### config.mk
export PLATFORM = ihp-sg13g2
export DESIGN_NAME = image_hfilter3
export DESIGN_NICKNAME = d
export VERILOG_FILES = /design/src/rtl/image_pipe_pkg.sv /design/src/rtl/image_skid_fifo.sv /design/src/rtl/image_hfilter3.sv
export SDC_FILE = /design/constraint.sdc
export NUM_CORES = 1
export LEC_CHECK = 0
export BUFFER_PORTS_ARGS = -buffer_cell sg13g2_buf_2
export CORE_MARGIN = 18
export CORE_UTILIZATION = 62
export DETAILED_ROUTE_END_ITERATION = 10
export PLACE_DENSITY_LB_ADDON = 0.1
export SETUP_SLACK_MARGIN = 0.3
export SYNTH_ARGS = -nofsm -noshare
export SYNTH_HDL_FRONTEND = slang
export SYNTH_SLANG_ARGS = --single-unit
### constraint.sdc
create_clock -name clk -period 3.55 [get_ports clk]
set_clock_uncertainty 0.1 [all_clocks]
set_input_delay 0.71 -clock clk [delete_from_list [all_inputs] [get_ports clk]]
set_output_delay 0.71 -clock clk [all_outputs]
set_load 0.01 [all_outputs]
### src/rtl/image_pipe_pkg.sv
// ============================================================================
//  image_pipe_pkg : shared types and helpers for the image_pipe filter stages
//  Rev 1.0
// ============================================================================
`default_nettype none

package image_pipe_pkg;

    typedef enum logic [2:0] {
        IDLE  = 3'd0,
        FILL  = 3'd1,
        RUN   = 3'd2,
        FLUSH = 3'd3,
        END   = 3'd4
    } hf_state_t;

    localparam int ROUND  = 2;
    localparam int MAX_DW = 64;

    // [1 2 1]/4 with round-half-up; two guard bits keep the sum exact for any DW <= MAX_DW
    function automatic logic [MAX_DW-1:0] f121(
        input logic [MAX_DW-1:0] p0,
        input logic [MAX_DW-1:0] p1,
        input logic [MAX_DW-1:0] p2
    );
        logic [MAX_DW+1:0] sum;
        sum = {2'b00, p0} + {1'b0, p1, 1'b0} + {2'b00, p2} + (MAX_DW+2)'(ROUND);
        return MAX_DW'(sum >> 2);
    endfunction

endpackage

`default_nettype wire

### src/rtl/image_skid_fifo.sv
// ============================================================================
//  image_skid_fifo : synchronous show-ahead FIFO with occupancy count
//  Rev 1.0
// ============================================================================
`default_nettype none

module image_skid_fifo #(
    parameter int DW     = 32,
    parameter int FIFO_D = 4
) (
    input  logic                      clk,
    input  logic                      rst_n,
    input  logic                      push_i,
    input  logic [DW-1:0]             wdata_i,
    input  logic                      pop_i,
    output logic [DW-1:0]             rdata_o,
    output logic [$clog2(FIFO_D):0]   count_o,
    output logic                      ovf_o
);

    localparam int AW = $clog2(FIFO_D);
    localparam logic [AW:0] c_full = (AW+1)'(FIFO_D);

    logic [DW-1:0] mem_q [FIFO_D];
    logic [AW-1:0] wr_ptr_q;
    logic [AW-1:0] rd_ptr_q;
    logic [AW:0]   count_q;
    logic          ovf_q;
    logic          w_push_ok;
    logic          w_pop_ok;

    // A write into a full FIFO is dropped and flagged; it never corrupts stored data
    assign w_push_ok = push_i && (count_q != c_full);
    assign w_pop_ok  = pop_i && (count_q != '0);

    always_ff @(posedge clk) begin
        if (w_push_ok) begin
            mem_q[wr_ptr_q] <= wdata_i;
        end
    end

    always_ff @(posedge clk) begin
        if (!rst_n) begin
            wr_ptr_q <= '0;
            rd_ptr_q <= '0;
            count_q  <= '0;
            ovf_q    <= 1'b0;
        end else begin
            if (w_push_ok) begin
                wr_ptr_q <= wr_ptr_q + 1'b1;
            end
            if (w_pop_ok) begin
                rd_ptr_q <= rd_ptr_q + 1'b1;
            end
            case ({w_push_ok, w_pop_ok})
                2'b10:   count_q <= count_q + 1'b1;
                2'b01:   count_q <= count_q - 1'b1;
                default: count_q <= count_q;
            endcase
            if (push_i && !w_push_ok) begin
                ovf_q <= 1'b1;
            end
        end
    end

    assign rdata_o = mem_q[rd_ptr_q];
    assign count_o = count_q;
    assign ovf_o   = ovf_q;

endmodule

`default_nettype wire

### src/rtl/image_hfilter3.sv
// ============================================================================
//  image_hfilter3 : horizontal [1 2 1]/4 smoother with replicate edge padding
//  Rev 1.0
// ============================================================================
`default_nettype none

module image_hfilter3
    import image_pipe_pkg::*;
#(
    parameter int DW     = 32,
    parameter int LINE_W = 640,
    parameter int FIFO_D = 4
) (
    input  logic          clk,
    input  logic          rst_n,
    input  logic [DW-1:0] is_data_in,
    input  logic          is_valid_in,
    input  logic          is_end_in,
    output logic          is_busy_out,
    output logic [DW-1:0] im_data_out,
    output logic          im_valid_out,
    output logic          im_end_out,
    input  logic          im_busy_in
);

    localparam int CW = $clog2(LINE_W);
    localparam int NW = $clog2(FIFO_D) + 1;
    localparam logic [CW-1:0] c_col_last = CW'(LINE_W - 1);
    localparam logic [NW-1:0] c_busy_th  = NW'(FIFO_D - 2);

    hf_state_t     state_q, state_d;
    logic [DW-1:0] p0_q, p0_d, p1_q, p1_d;
    logic [CW-1:0] col_q, col_d;
    logic          end_pend_q, end_pend_d;
    logic [DW-1:0] im_data_q, im_data_d;
    logic          im_valid_q, im_valid_d;
    logic          im_end_q, im_end_d;
    logic          busy_q;

    logic [DW-1:0] w_rdata;
    logic [NW-1:0] w_count;
    logic          w_empty;
    logic          w_adv;
    logic          w_pop;
    logic [DW-1:0] w_p2;
    logic [DW-1:0] w_filt;
    logic          ovf_err;

    image_skid_fifo #(
        .DW     (DW),
        .FIFO_D (FIFO_D)
    ) u_fifo (
        .clk     (clk),
        .rst_n   (rst_n),
        .push_i  (is_valid_in),
        .wdata_i (is_data_in),
        .pop_i   (w_pop),
        .rdata_o (w_rdata),
        .count_o (w_count),
        .ovf_o   (ovf_err)
    );

    assign w_empty = (w_count == '0);
    assign w_adv   = !im_busy_in;
    // FLUSH replicates the right-edge pixel instead of reading a new one
    assign w_p2    = (state_q == FLUSH) ? p1_q : w_rdata;
    assign w_filt  = DW'(f121(MAX_DW'(p0_q), MAX_DW'(p1_q), MAX_DW'(w_p2)));

    always_ff @(posedge clk) begin
        if (!rst_n) begin
            state_q <= IDLE;
        end else begin
            state_q <= state_d;
        end
    end

    always_comb begin
        state_d = state_q;
        if (w_adv) begin
            case (state_q)
                IDLE: begin
                    if (!w_empty)        state_d = FILL;
                    else if (end_pend_q) state_d = END;
                end
                FILL, RUN: begin
                    if (!w_empty)        state_d = (col_q == c_col_last) ? FLUSH : RUN;
                    else if (end_pend_q) state_d = FLUSH;
                end
                FLUSH:   state_d = (end_pend_q && w_empty) ? END : IDLE;
                END:     state_d = IDLE;
                default: state_d = IDLE;
            endcase
        end
    end

    always_comb begin
        w_pop      = 1'b0;
        p0_d       = p0_q;
        p1_d       = p1_q;
        col_d      = col_q;
        end_pend_d = end_pend_q;
        im_data_d  = im_data_q;
        im_valid_d = im_valid_q;
        im_end_d   = im_end_q;
        if (w_adv) begin
            im_data_d  = '0;
            im_valid_d = 1'b0;
            im_end_d   = 1'b0;
            case (state_q)
                IDLE: begin
                    if (!w_empty) begin
                        w_pop = 1'b1;
                        p0_d  = w_rdata;
                        p1_d  = w_rdata;
                        col_d = CW'(1);
                    end
                end
                FILL, RUN: begin
                    if (!w_empty) begin
                        w_pop      = 1'b1;
                        im_data_d  = w_filt;
                        im_valid_d = 1'b1;
                        p0_d       = p1_q;
                        p1_d       = w_rdata;
                        if (col_q != c_col_last) begin
                            col_d = col_q + 1'b1;
                        end
                    end
                end
                FLUSH: begin
                    im_data_d  = w_filt;
                    im_valid_d = 1'b1;
                    col_d      = '0;
                end
                END: begin
                    im_end_d   = 1'b1;
                    end_pend_d = 1'b0;
                end
                default: ;
            endcase
        end
        if (is_end_in) begin
            end_pend_d = 1'b1;
        end
    end

    always_ff @(posedge clk) begin
        if (!rst_n) begin
            p0_q       <= '0;
            p1_q       <= '0;
            col_q      <= '0;
            end_pend_q <= 1'b0;
            im_data_q  <= '0;
            im_valid_q <= 1'b0;
            im_end_q   <= 1'b0;
            busy_q     <= 1'b0;
        end else begin
            p0_q       <= p0_d;
            p1_q       <= p1_d;
            col_q      <= col_d;
            end_pend_q <= end_pend_d;
            im_data_q  <= im_data_d;
            im_valid_q <= im_valid_d;
            im_end_q   <= im_end_d;
            busy_q     <= (w_count >= c_busy_th);
        end
    end

    assign is_busy_out  = busy_q;
    assign im_data_out  = im_data_q;
    assign im_valid_out = im_valid_q;
    assign im_end_out   = im_end_q;

endmodule

`default_nettype wire

# Yosys cells after proc, flatten, opt, wreduce, memory -nomap -nowiden

Memory sizes are Yosys's and may differ from the RTL's. A register that Yosys moved wholly into a read port is not among the register bits.
Cells that the tools add are included.

$add $sub $neg: 8
Order comparisons: 1
Eq/ne operators: 15
Mux-type cells: 30
Bitwise logic cells: 2
Reductions and logical operators: 17

Operator list:

| operator                                                         | number |
|---|---|
| 32-bit two-way mux                                               | 4 |
| 32-bit one-hot mux with 2 select lines                           | 2 |
| 32-bit by 33-bit adder with 34-bit output                        | 1 |
| 34-bit by 2-bit adder with 34-bit output (second input constant) | 1 |
| 34-bit by 32-bit adder with 34-bit output                        | 1 |
| 10-bit two-way mux                                               | 3 |
| 10-bit one-hot mux with 3 select lines                           | 1 |
| 3-bit two-way mux                                                | 5 |
| 10-bit by 1-bit adder with 10-bit output (second input constant) | 1 |
| 10-bit == test (second input constant)                           | 1 |
| 1-bit two-way mux                                                | 10 |
| 10-bit inequality test (second input constant)                   | 1 |
| 3-bit inequality test (second input constant)                    | 3 |
| 3-bit one-hot mux with 3 select lines                            | 1 |
| 2-bit inequality test (second input constant)                    | 4 |
| 3-bit by 2-bit == test with 1-bit output (second input constant) | 2 |
| 3-bit logical NOT                                                | 2 |
| 3-bit one-hot mux with 2 select lines                            | 1 |
| 3-bit AND reduction                                              | 2 |
| 2-bit nonzero test                                               | 3 |
| 3-bit nonzero test                                               | 2 |
| 5-bit AND reduction                                              | 1 |
| 2-bit by 1-bit adder with 2-bit output (second input constant)   | 2 |
| 2-bit two-way mux                                                | 2 |
| 14 further kinds                                                 | 17 |

Register bits: 120
Memory bits (writable): 128
Input port bits: 37
Output and inout port bits: 35
Word-level logic and storage cells: 86
Memories: 1

Memories:

| memory       | words | width | rd ports | clocked after Yosys merged registers in | write ports | line                  | source |
|---|---|---|---|---|---|---|---|
| u_fifo.mem_q | 4     | 32    | 1        | 1                                       | 1           | image_skid_fifo.sv:24 | `logic [DW-1:0] mem_q [FIFO_D];` |

# Longest topological paths before layout

Gate-level depths: netlist (run 1).

Depth after elaboration: 7
Mapped depth: 26
Mapped depth without buffers: 18

# Cells and area by module

Synthesis (run 1) repeated with hierarchy kept, for this count alone.

Cell total of the unflattened synthesis: 1696
Area, all modules: 28339.3 um^2

Modules (own cells, without submodules):

| module          | instances | cells an instance | area an instance (um^2) | sequential area each (um^2) |
|---|---|---|---|---|
| image_hfilter3  | 1         | 1322              | 17104.5                 | 5535.7 |
| image_skid_fifo | 1         | 374               | 11234.8                 | 6760.5 |

# Worst setup path before layout (run 1)

OpenSTA, ideal clock, no wires.

Kind: reg-to-reg
Start point: register with a tool-made name
End point: register im_data_q[28], in the netlist im_data_out[28]
Setup time: 0.119 ns
Arrival time: 2.927 ns
Data required time: 3.331 ns
Path slack: 0.404 ns
Cell stages (with the launch flop): 25
Buffers on the path: 6
Clock period less this slack: 3.146 ns
Cell sequence: dfrbpq_1 -> buf_16 -> buf_16 -> mux4_1 -> mux2_2 -> xnor2_1 -> buf_4 -> and2_1 -> a221oi_1 -> a21o_1 -> nand3b_1 -> buf_4 -> nor3_2 -> nand3_1 -> nand4_1 -> nand3_1 -> buf_4 -> o21ai_1 -> buf_8 -> a221oi_1 -> nor4_2 -> mux2_1 -> or2_1 -> or4_1 -> nand3_1

RTL lines:

| element                | line                  | source |
|---|---|---|
| end signal: assignment | image_hfilter3.sv:162 | `im_data_q <= im_data_d;` |
| end: declaration       | image_hfilter3.sv:35  | `logic [DW-1:0] im_data_q, im_data_d;` |

==> flow_summary.toml, run 1 <==
[worst_setup_path]
cp_top_family = "buffers and inverters"
critPathArrivalTime_ns = 3.62
startpoint_type = "register"
cp_max_fo = 7
critPathSlowestCell = "mux4_1"
required_ns = 3.63
crit_path_max_incr_delay_ns = 0.28
cp_num_buf_inv = 28
critPathKind = "register to register"
crit_top_cell = "buf_1"
cp-end-kind = "register"

[layout]
final_common_cell = "buf_1"
fin_nets = 2194
multi_input_area_mm2 = 0.0138
drive_gt1_share_pct = 10.3
fillers = 1908
register_area_mm2 = 0.0123
n_antenna_cell = 0
area_growth_syn_to_layout_pct = 18.7
final_cell_mix = "277 x buf_1, 250 x tiehi, 245 x dfrbpq_1"
fin_util_pct = 75.2

[cts]
numCtsBuffers = 41
path_clk_slew_ns = 0.03
clk_latency_ns = 0.30
cts_sinks = 250
ctsLongestPathBuffers = 3
htreeDepth = 3
cts_tree = "built"
cts_root_buffer = "buf_8"

[sta]
fin_crit_ns = 3.54
worst_slew_pin_slew_ns = 0.680
hold_violations = 0
drv_fanout = 0
fin_hold_ws_ns = 0.190
finalSetupViolations = 0
min_period_over_period_pct = 99.8
slew_headroom_pct = 72.9
rsz0062_at_grt = "yes"
maxSlewViolCount = 0
max_freq_ghz = 0.282

[placed_design]
io_buffers = 71
place_hpwl_um = 36800
routabilityCongestion = 0.477

[routing]
drt-wirelength-per-cell_um = 23.8
wl_um = 51300
drc = 0
vias_per_cell = 5.88
drtAntennaViolNets = 0
drt_iter0_drc = 706
vias = 12700
first_pass_iters = 5

[global_route]
grt_max_degree = 9
grt_pass1_wl_um = 78900
grt_pass1_vias = 12300
grt_overflow = 0
grt_use_total_pct = 10.5
antenna_found_initial = 0

[yosys]
synth_mux_area_share_pct = 14.8
synth-xor-area-share_pct = 6.30
syn_area_per_cell_um2 = 16.8
synth-compound-area-share_pct = 11.0
synth_comb_area_leader = "simple AND/OR/NAND/NOR gates"
synthSimpleGateAreaFrac_pct = 16.9
synth_cell_types = 40
ys_ff_latch = 250
syn_area_mm2 = 0.0279
ys_warn_count = 1
syn_inst = 1661
ys_seq_area_share_pct = 43.9

[floorplan]
num_rows = 55
core-area_mm2 = 0.0440
fp.dieH_um = 248
die_w_um = 248
tap_cells = 0
start_util_pct = 63.4
ios = 72
dieArea_mm2 = 0.0615

[run_status]
status = "complete, no violations"

[pwr]
pwr_density_cell_mw_per_mm2 = 374
ir_drop_v = 0.0114
p_leak_nw = 895

[run]
drv_cap = 0

[worst_hold_path]
hold_path_class = "register to register"
synth_stat cells:
cell	count	area [µm²]
mux2_1	161	2920
a22oi_1	39	423
mux4_1	31	1180
nand2_1	119	864
mux2_2	1	20.0
nor2_1	216	1570
and2_1	29	263
buf_8	9	212
nand3_1	30	272
a21o_1	28	356
xnor2_1	90	1310
dfrbpq_1	250	12200
or2_1	19	172
and3_2	4	50.8
nor4_2	2	43.5
or4_1	3	43.5
tiehi	1	7.26
buf_16	3	136
nand3b_1	10	127
nor3_2	3	49.0
nor2b_2	1	12.7
nor2b_1	8	72.6
nand4_1	8	87.1
nor4_1	8	87.1
a221oi_1	25	363
xor2_1	31	450
buf_1	152	1100
nor2_2	3	32.7
a21oi_1	133	1210
buf_4	10	145
a21oi_2	8	116
buf_2	17	154
inv_1	39	212
nand2_2	2	21.8
or3_1	1	12.7
o21ai_1	67	608
nor3_1	46	417
and3_1	5	63.5
and4_1	1	14.5
nand2b_1	48	435
metal layers:
layer   vias to the layer above  share of wire, %  global-route usage (%)  wire length [µm]
Metal1                     6633                 -                       -                 -
Metal2                     5685                52                    25.7             26700
Metal3                      367                44                    17.1             22500
Metal4                        0               4.1                   0.219              2110
Metal5                        -                 0                       0                 0
registers in the layout (all words and copies together), names as in the netlist, named ones only:
| register | cells |
|---|---|
| u_fifo.mem_q | 128 |
| im_data_out | 32 |
| p0_q | 32 |
| p1_q | 32 |
| col_q | 10 |
| state_q | 3 |
| u_fifo.count_o | 3 |
| u_fifo.rd_ptr_q | 2 |
| u_fifo.wr_ptr_q | 2 |
| end_pend_q | 1 |
| im_end_out | 1 |
| im_valid_out | 1 |
| is_busy_out | 1 |
through the flow:
step | instances | TNS [ns] | power (mW) | cell area [µm²] | setup slack, ns
floorplan | 1910 | 0 | 8.55 | 29700 | 0.404
global placement | 1920 | 0 | 9.17 | 29600 | 0.0971
detailed placement | 1920 | 0 | 9.30 | 29600 | 0.0212
CTS | 2064 | 0 | 11.9 | 32200 | 0.266
global route | 2156 | -1.54 | 13.0 | 33100 | -0.246
finish | 2156 | 0 | 12.4 | 33100 | 0.00680
logic make-up after synthesis:
logic type,after synthesis
xor+xnor,121
mux,193
flops,250
other cells,1
simple gates,566
buf+inv,230
compound gates,300
area by class of cell:
cell class | instances | share of cell area [%]
multi-input cells | 1180 | 41.7
flip-flops and latches | 250 | 37.0
repair buffers | 395 | 9.95
tie cells | 250 | 5.48
clock buffers | 42 | 5.16
inverters | 39 | 0.641
power by group:
part / internal (mW) / switching [mW]
Combinational: 2.29 / 2.56
Sequential: 4.80 / 0.368
Clock: 1.53 / 0.832
repair_timing:
| item | 4_1_cts | 5_1_grt |
|---|---|---|
| hold endpoints to repair | 0 | 0 |
| resized for setup | 31 | 48 |
| setup buffers | 102 | 92 |
| hold buffers | 0 | 0 |
| pin swaps | 42 | 49 |
| setup endpoints to repair | 7 | 17 |
worst paths after layout:
check	start	cells past startpoint	slack (ns)	end
hold / removal	im_data_out[8]$_SDFFE_PN0N_	2	0.19	im_data_out[8]$_SDFFE_PN0N_
setup / recovery	register	36	0.007	im_data_out[3]$_SDFFE_PN0N_
hold reg to reg	im_data_out[8]$_SDFFE_PN0N_	2	0.19	im_data_out[8]$_SDFFE_PN0N_
setup reg to reg	register	36	0.007	im_data_out[3]$_SDFFE_PN0N_
worst register-to-register path: cells and delay by family, from the launching register on:
family,cells,stage delay (ns)
AOI/OAI and AO/OA,2,0.18
buffers and inverters,28,2.09
muxes,2,0.47
xor gates and xnor gates,2,0.28
and+or+nand+nor,2,0.13
DFF,1,0.18
Power figures use the tool's default switching activity.
==> run 2, diff against run 1 <==
ABC_AREA = 1   (was default)
CORE_UTILIZATION = 61   (was 62)
HOLD_SLACK_MARGIN = 0.06   (was default)
==> flow_summary.toml, run 2 <==
[placed_design]
place_area_mm2 = 0.0280
io_buffers = 71
routabilityCongestion = 0.477
place_hpwl_um = 35500

[floorplan]
tap_cells = 0
num_rows = 53
die_w_um = 241
ios = 72
dieArea_mm2 = 0.0580
core-area_mm2 = 0.0410
fp.dieH_um = 241
start_util_pct = 62.5

[routing]
drt_iter0_drc = 660
drc = 0
vias = 12300
first_pass_iters = 4
vias_per_cell = 5.60
wl_um = 46400
drtAntennaViolNets = 0
drt-wirelength-per-cell_um = 21.1

[sta]
slew_headroom_pct = 85.7
min_period_over_period_pct = 89.5
fin_crit_ns = 3.18
drv_fanout = 0
maxSlewViolCount = 0
max_freq_ghz = 0.315
finalSetupViolations = 0
worst_slew_pin_slew_ns = 0.359
fin_tns_setup_ns = 0
hold_violations = 0
rsz0062_at_grt = "yes"

[worst_hold_path]
hold_path_class = "register to register"

[cts]
cts_root_buffer = "buf_8"
ctsLongestPathBuffers = 3
clk_latency_ns = 0.29
cts_tree = "built"
numCtsBuffers = 41
cts_sinks = 250
htreeDepth = 3
path_clk_slew_ns = 0.02

[pwr]
p_sw_share_pct = 32.1
power_switching_mw = 4.07
pwr_density_cell_mw_per_mm2 = 422
ir_drop_v = 0.0162
internal-power_mw = 8.61
p_comb_share_pct = 36.1
p_leak_nw = 846
pwr-share-clk_pct = 18.6
seqPwrFrac_pct = 45.3

[layout]
drive_gt1_share_pct = 10.7
area_growth_syn_to_layout_pct = 17.5
design_area_mm2 = 0.0301
largest_reg_flops = 128
final_cell_mix = "307 x nand2_1, 258 x o21ai_1, 250 x tiehi"
largest_register = "u_fifo.mem_q"
n_antenna_cell = 0
final_common_cell = "nand2_1"
fin_nets = 2232

[worst_setup_path]
critPathArrivalTime_ns = 3.25
cp_max_fo = 8
critPathSlowestCell = "dfrbpq_2"
critPathKind = "register to register"
crit_top_cell = "nand2_2"
crit_path_max_incr_delay_ns = 0.30
required_ns = 3.62
cp-end-kind = "register"
startpoint_type = "register"

[run]
drv_cap = 0

[yosys]
yosysMostFrequentCell = "nand2_1"
synth_top_cell_by_area = "dfrbpq_1"
ys_top_cells_by_area = "dfrbpq_1 48%, o21ai_1 9.1%, nand2_1 9.0%"
ys_seq_area_share_pct = 47.9
syn_area_mm2 = 0.0256
ys_ff_latch = 250
synth_common_cells = "316 x nand2_1, 258 x o21ai_1, 250 x dfrbpq_1"
syn_area_per_cell_um2 = 14.5
syn_inst = 1768
synth_top_area_share_pct = 47.9
synth_cell_types = 33
synthFlopType = "dfrbpq_1"
ys_warn_count = 1

[run_status]
status = "complete, no violations"

[global_route]
grtUsagemetal2_pct = 25.0
top_usage_layer = "Metal2"
grt_pass1_vias = 12400
metal3_usage_pct = 17.6
grt_use_total_pct = 10.5
grt_pass1_wl_um = 74900
antenna_found_initial = 0
grt_max_degree = 9
use_metal4_pct = 0.151
grt_overflow = 0
-- run 2: final cells by class --
| type | instances | area (µm²) |
|---|---|---|
| clock buffer | 42 | 1710 |
| fill | 1948 | 10900 |
| inverter | 147 | 860 |
| multi-input combinational | 1269 | 11500 |
| sequential | 250 | 12300 |
| tie | 250 | 1810 |
| timing repair buffer | 236 | 1940 |
-- run 2: kinds of logic after synthesis --
kind of cell,after synthesis,share of synthesized area [%]
other,1,0.0284
AOI/OAI and AO/OA,518,19.0
and+or+nand+nor,673,21.2
DFF,250,47.9
buffers and inverters,248,7.43
xor gates and xnor gates,78,4.43
-- run 2: power by group through the flow --
stage	logic, mW	clock network (mW)	registers [mW]
2_1_floorplan	3.53	0	5.60
3_3_place_gp	4.17	0	5.73
3_5_place_dp	4.31	0	5.76
4_1_cts	4.34	2.37	5.74
5_1_grt	5.13	2.48	5.83
6_report	4.57	2.36	5.74
-- run 2: worst max-delay path: cells and delay by family, from the launching register on --
kind,cells,cell delay [ns]
AND/OR/NAND/NOR,17,1.13
buffers and inverters,11,0.84
AO/OA/AOI/OAI,8,0.70
flip-flops,1,0.30
-- run 2: final timing paths --
path	from	end	slack, ns	cells after the start
min reg2reg	u_fifo.mem_q[2][24]$_DFFE_PP_	u_fifo.mem_q[2][24]$_DFFE_PP_	0.19	2
max	register	im_data_out[16]$_SDFFE_PN0N_	0.37	36
min	u_fifo.mem_q[2][24]$_DFFE_PP_	u_fifo.mem_q[2][24]$_DFFE_PP_	0.19	2
max reg2reg	register	im_data_out[16]$_SDFFE_PN0N_	0.37	36
-- run 2: what timing repair did --
action | in CTS | in global routing
hold buffers | 0 | 0
endpoints found under the setup margin | 7 | 10
gates resized for setup | 4 | 40
pin swaps | 0 | 15
setup buffers | 2 | 29
-- run 2: stage by stage --
step / power, mW / worst slack (ns) / hold WS (ns) / cells / util, %
2_1_floorplan: 9.13 / 0.801 / 0.168 / 2017 / -
3_3_place_gp: 9.90 / 0.275 / 0.177 / 2121 / 68.3
3_5_place_dp: 10.1 / 0.117 / 0.183 / 2121 / 68.3
4_1_cts: 12.4 / 0.307 / 0.191 / 2165 / 72.5
5_1_grt: 13.4 / 0.139 / 0.202 / 2194 / 73.4
6_report: 12.7 / 0.371 / 0.187 / 2194 / 73.4
-- run 2: metal layers --
| metal | part of all wire (%) | routed length (µm) |
|---|---|---|
| Metal2 | 51 | 23800 |
| Metal4 | 2.3 | 1080 |
| Metal3 | 46 | 21400 |
| Metal5 | 0.16 | 73 |
==> run 3, diff against run 2 <==
BUFFER_PORTS_ARGS = default   (was -buffer_cell sg13g2_buf_2)
CORE_ASPECT_RATIO = 0.75   (was default)
CORE_UTILIZATION = 63   (was 61)
DONT_BUFFER_PORTS = 1   (was default)
==> flow_summary.toml, run 3 (same netlist as run 2, synthesis figures left out) <==
[run_status]
status = "complete, no violations"

[layout]
final_common_cell = "nand2_1"
drive_gt1_share_pct = 8.34
largest_reg_flops = 128
n_antenna_cell = 0
final_cell_mix = "303 x nand2_1, 258 x o21ai_1, 250 x tiehi"
fin_nets = 2173
area_growth_syn_to_layout_pct = 15.8
largest_register = "u_fifo.mem_q"

[routing]
first_pass_iters = 5
vias = 12400
drtAntennaViolNets = 0
drt-wirelength-per-cell_um = 21.9
drt_iter0_drc = 622
drc = 0
vias_per_cell = 5.80
wl_um = 46700

[sta]
rsz0062_at_grt = "yes"
slew_headroom_pct = 85.0
finalSetupViolations = 0
maxSlewViolCount = 0
min_period_over_period_pct = 94.7
fin_hold_ws_ns = 0.188
hold_violations = 0
fin_crit_ns = 3.36
max_freq_ghz = 0.297
worst_slew_pin_slew_ns = 0.376
drv_fanout = 0
setup_slack_ns = 0.187

[worst_hold_path]
hold_path_class = "register to register"
hold_depth = 2

[cts]
cts_root_buffer = "buf_8"
cts_hold_buf = 0
htreeDepth = 3
cts_sinks = 250
cts_tree = "built"
clk_latency_ns = 0.30
ctsLongestPathBuffers = 3
path_clk_slew_ns = 0.03
numCtsBuffers = 41

[floorplan]
fp.dieH_um = 211
num_rows = 45
ios = 72
core-area_mm2 = 0.0395
start_util_pct = 64.7
tap_cells = 0
dieArea_mm2 = 0.0566
die_w_um = 269

[pwr]
ir_drop_v = 0.0108
p_leak_nw = 788
p_sw_share_pct = 32.3
p_comb_share_pct = 37.0
pwr-share-clk_pct = 18.3
seqPwrFrac_pct = 44.7
pwr_density_cell_mw_per_mm2 = 435
power_switching_mw = 4.17
internal-power_mw = 8.73

[worst_setup_path]
cp_top_family = "buffers and inverters"
critPathArrivalTime_ns = 3.43
crit_cells = 33
startpoint_type = "register"
critPathKind = "register to register"
cp_max_fo = 6
crit_top_cell = "buf_1"
cp-end-kind = "register"
cp_num_buf_inv = 16
r2r_cells = 33
crit_path_max_incr_delay_ns = 0.20
critPathSlowestCell = "dfrbpq_2"
required_ns = 3.62

[global_route]
antenna_found_initial = 0
grt_use_total_pct = 10.5
grt_pass1_wl_um = 74000
grt_overflow = 0
grt_pass1_vias = 11900
grt_max_degree = 72

[placed_design]
io_buffers = 0
post-place-ws_ns = 0.191
place_hpwl_um = 34400
routabilityCongestion = 0.482

[run]
drv_cap = 0
run 3: changes by cell type in the layout (fill, tap and decap cells not counted), sizes merged:
cell and delta:
buf -59
run 3: path summary, 6_finish.rpt:
check                                      from  slack, ns                       endpoint
hold reg to reg   u_fifo.mem_q[2][24]$_DFFE_PP_       0.19  u_fifo.mem_q[2][24]$_DFFE_PP_
hold / removal    u_fifo.mem_q[2][24]$_DFFE_PP_       0.19  u_fifo.mem_q[2][24]$_DFFE_PP_
setup reg to reg                       register       0.19    im_data_out[8]$_SDFFE_PN0N_
setup / recovery                       register       0.19    im_data_out[8]$_SDFFE_PN0N_
run 3: worst reg2reg max path: cells and delay by family, from the launching register on:
kind	cells	stage delay [ns]
and+or+nand+nor	11	1.06
DFF	1	0.20
buffers and inverters	16	1.23
xor gates and xnor gates	1	0.11
AOI/OAI and AO/OA	5	0.57
run 3: stage by stage:
stage / cell area (µm²) / utilization (%) / cells / power [mW] / TNS (ns)
final: 29600 / 75.0 / 2135 / 12.9 / 0
after floorplan: 27400 / - / 2017 / 9.13 / 0
after CTS: 28900 / 73.3 / 2077 / 12.4 / 0
after detailed placement: 27200 / 68.8 / 2032 / 9.98 / 0
after global routing: 29600 / 75.0 / 2135 / 13.6 / -0.0868
after global placement: 27200 / 68.8 / 2032 / 9.81 / 0
run 3: layer usage:
layer	GRT usage, %	vias up	routed length [µm]
Metal1	-	6466	-
Metal2	27.9	5596	26400
Metal3	15.3	328	18500
Metal4	0.0686	0	1770
Metal5	0	-	0
run 3: timing repair:
| item | CTS | global route |
|---|---|---|
| pin swaps | 2 | 13 |
| resized for setup | 3 | 53 |
| cloned | 0 | 0 |
| endpoints found under the setup margin | 5 | 11 |
| setup buffers | 3 | 58 |
run 3: cell type report:
cell class	count	area, µm²
Clock buffer	42	1710
Fill cell	1800	9880
Inverter	147	858
Multi-Input combinational cell	1269	11500
Sequential cell	250	12300
Tie cell	250	1810
Timing Repair Buffer	177	1490
run 3: power groups by stage:
stage | registers, mW | logic, mW | clock network [mW]
after detailed placement | 5.79 | 4.19 | 0
after floorplan | 5.60 | 3.53 | 0
after CTS | 5.77 | 4.25 | 2.37
final | 5.77 | 4.77 | 2.36
after global placement | 5.76 | 4.05 | 0
after global routing | 5.86 | 5.32 | 2.47
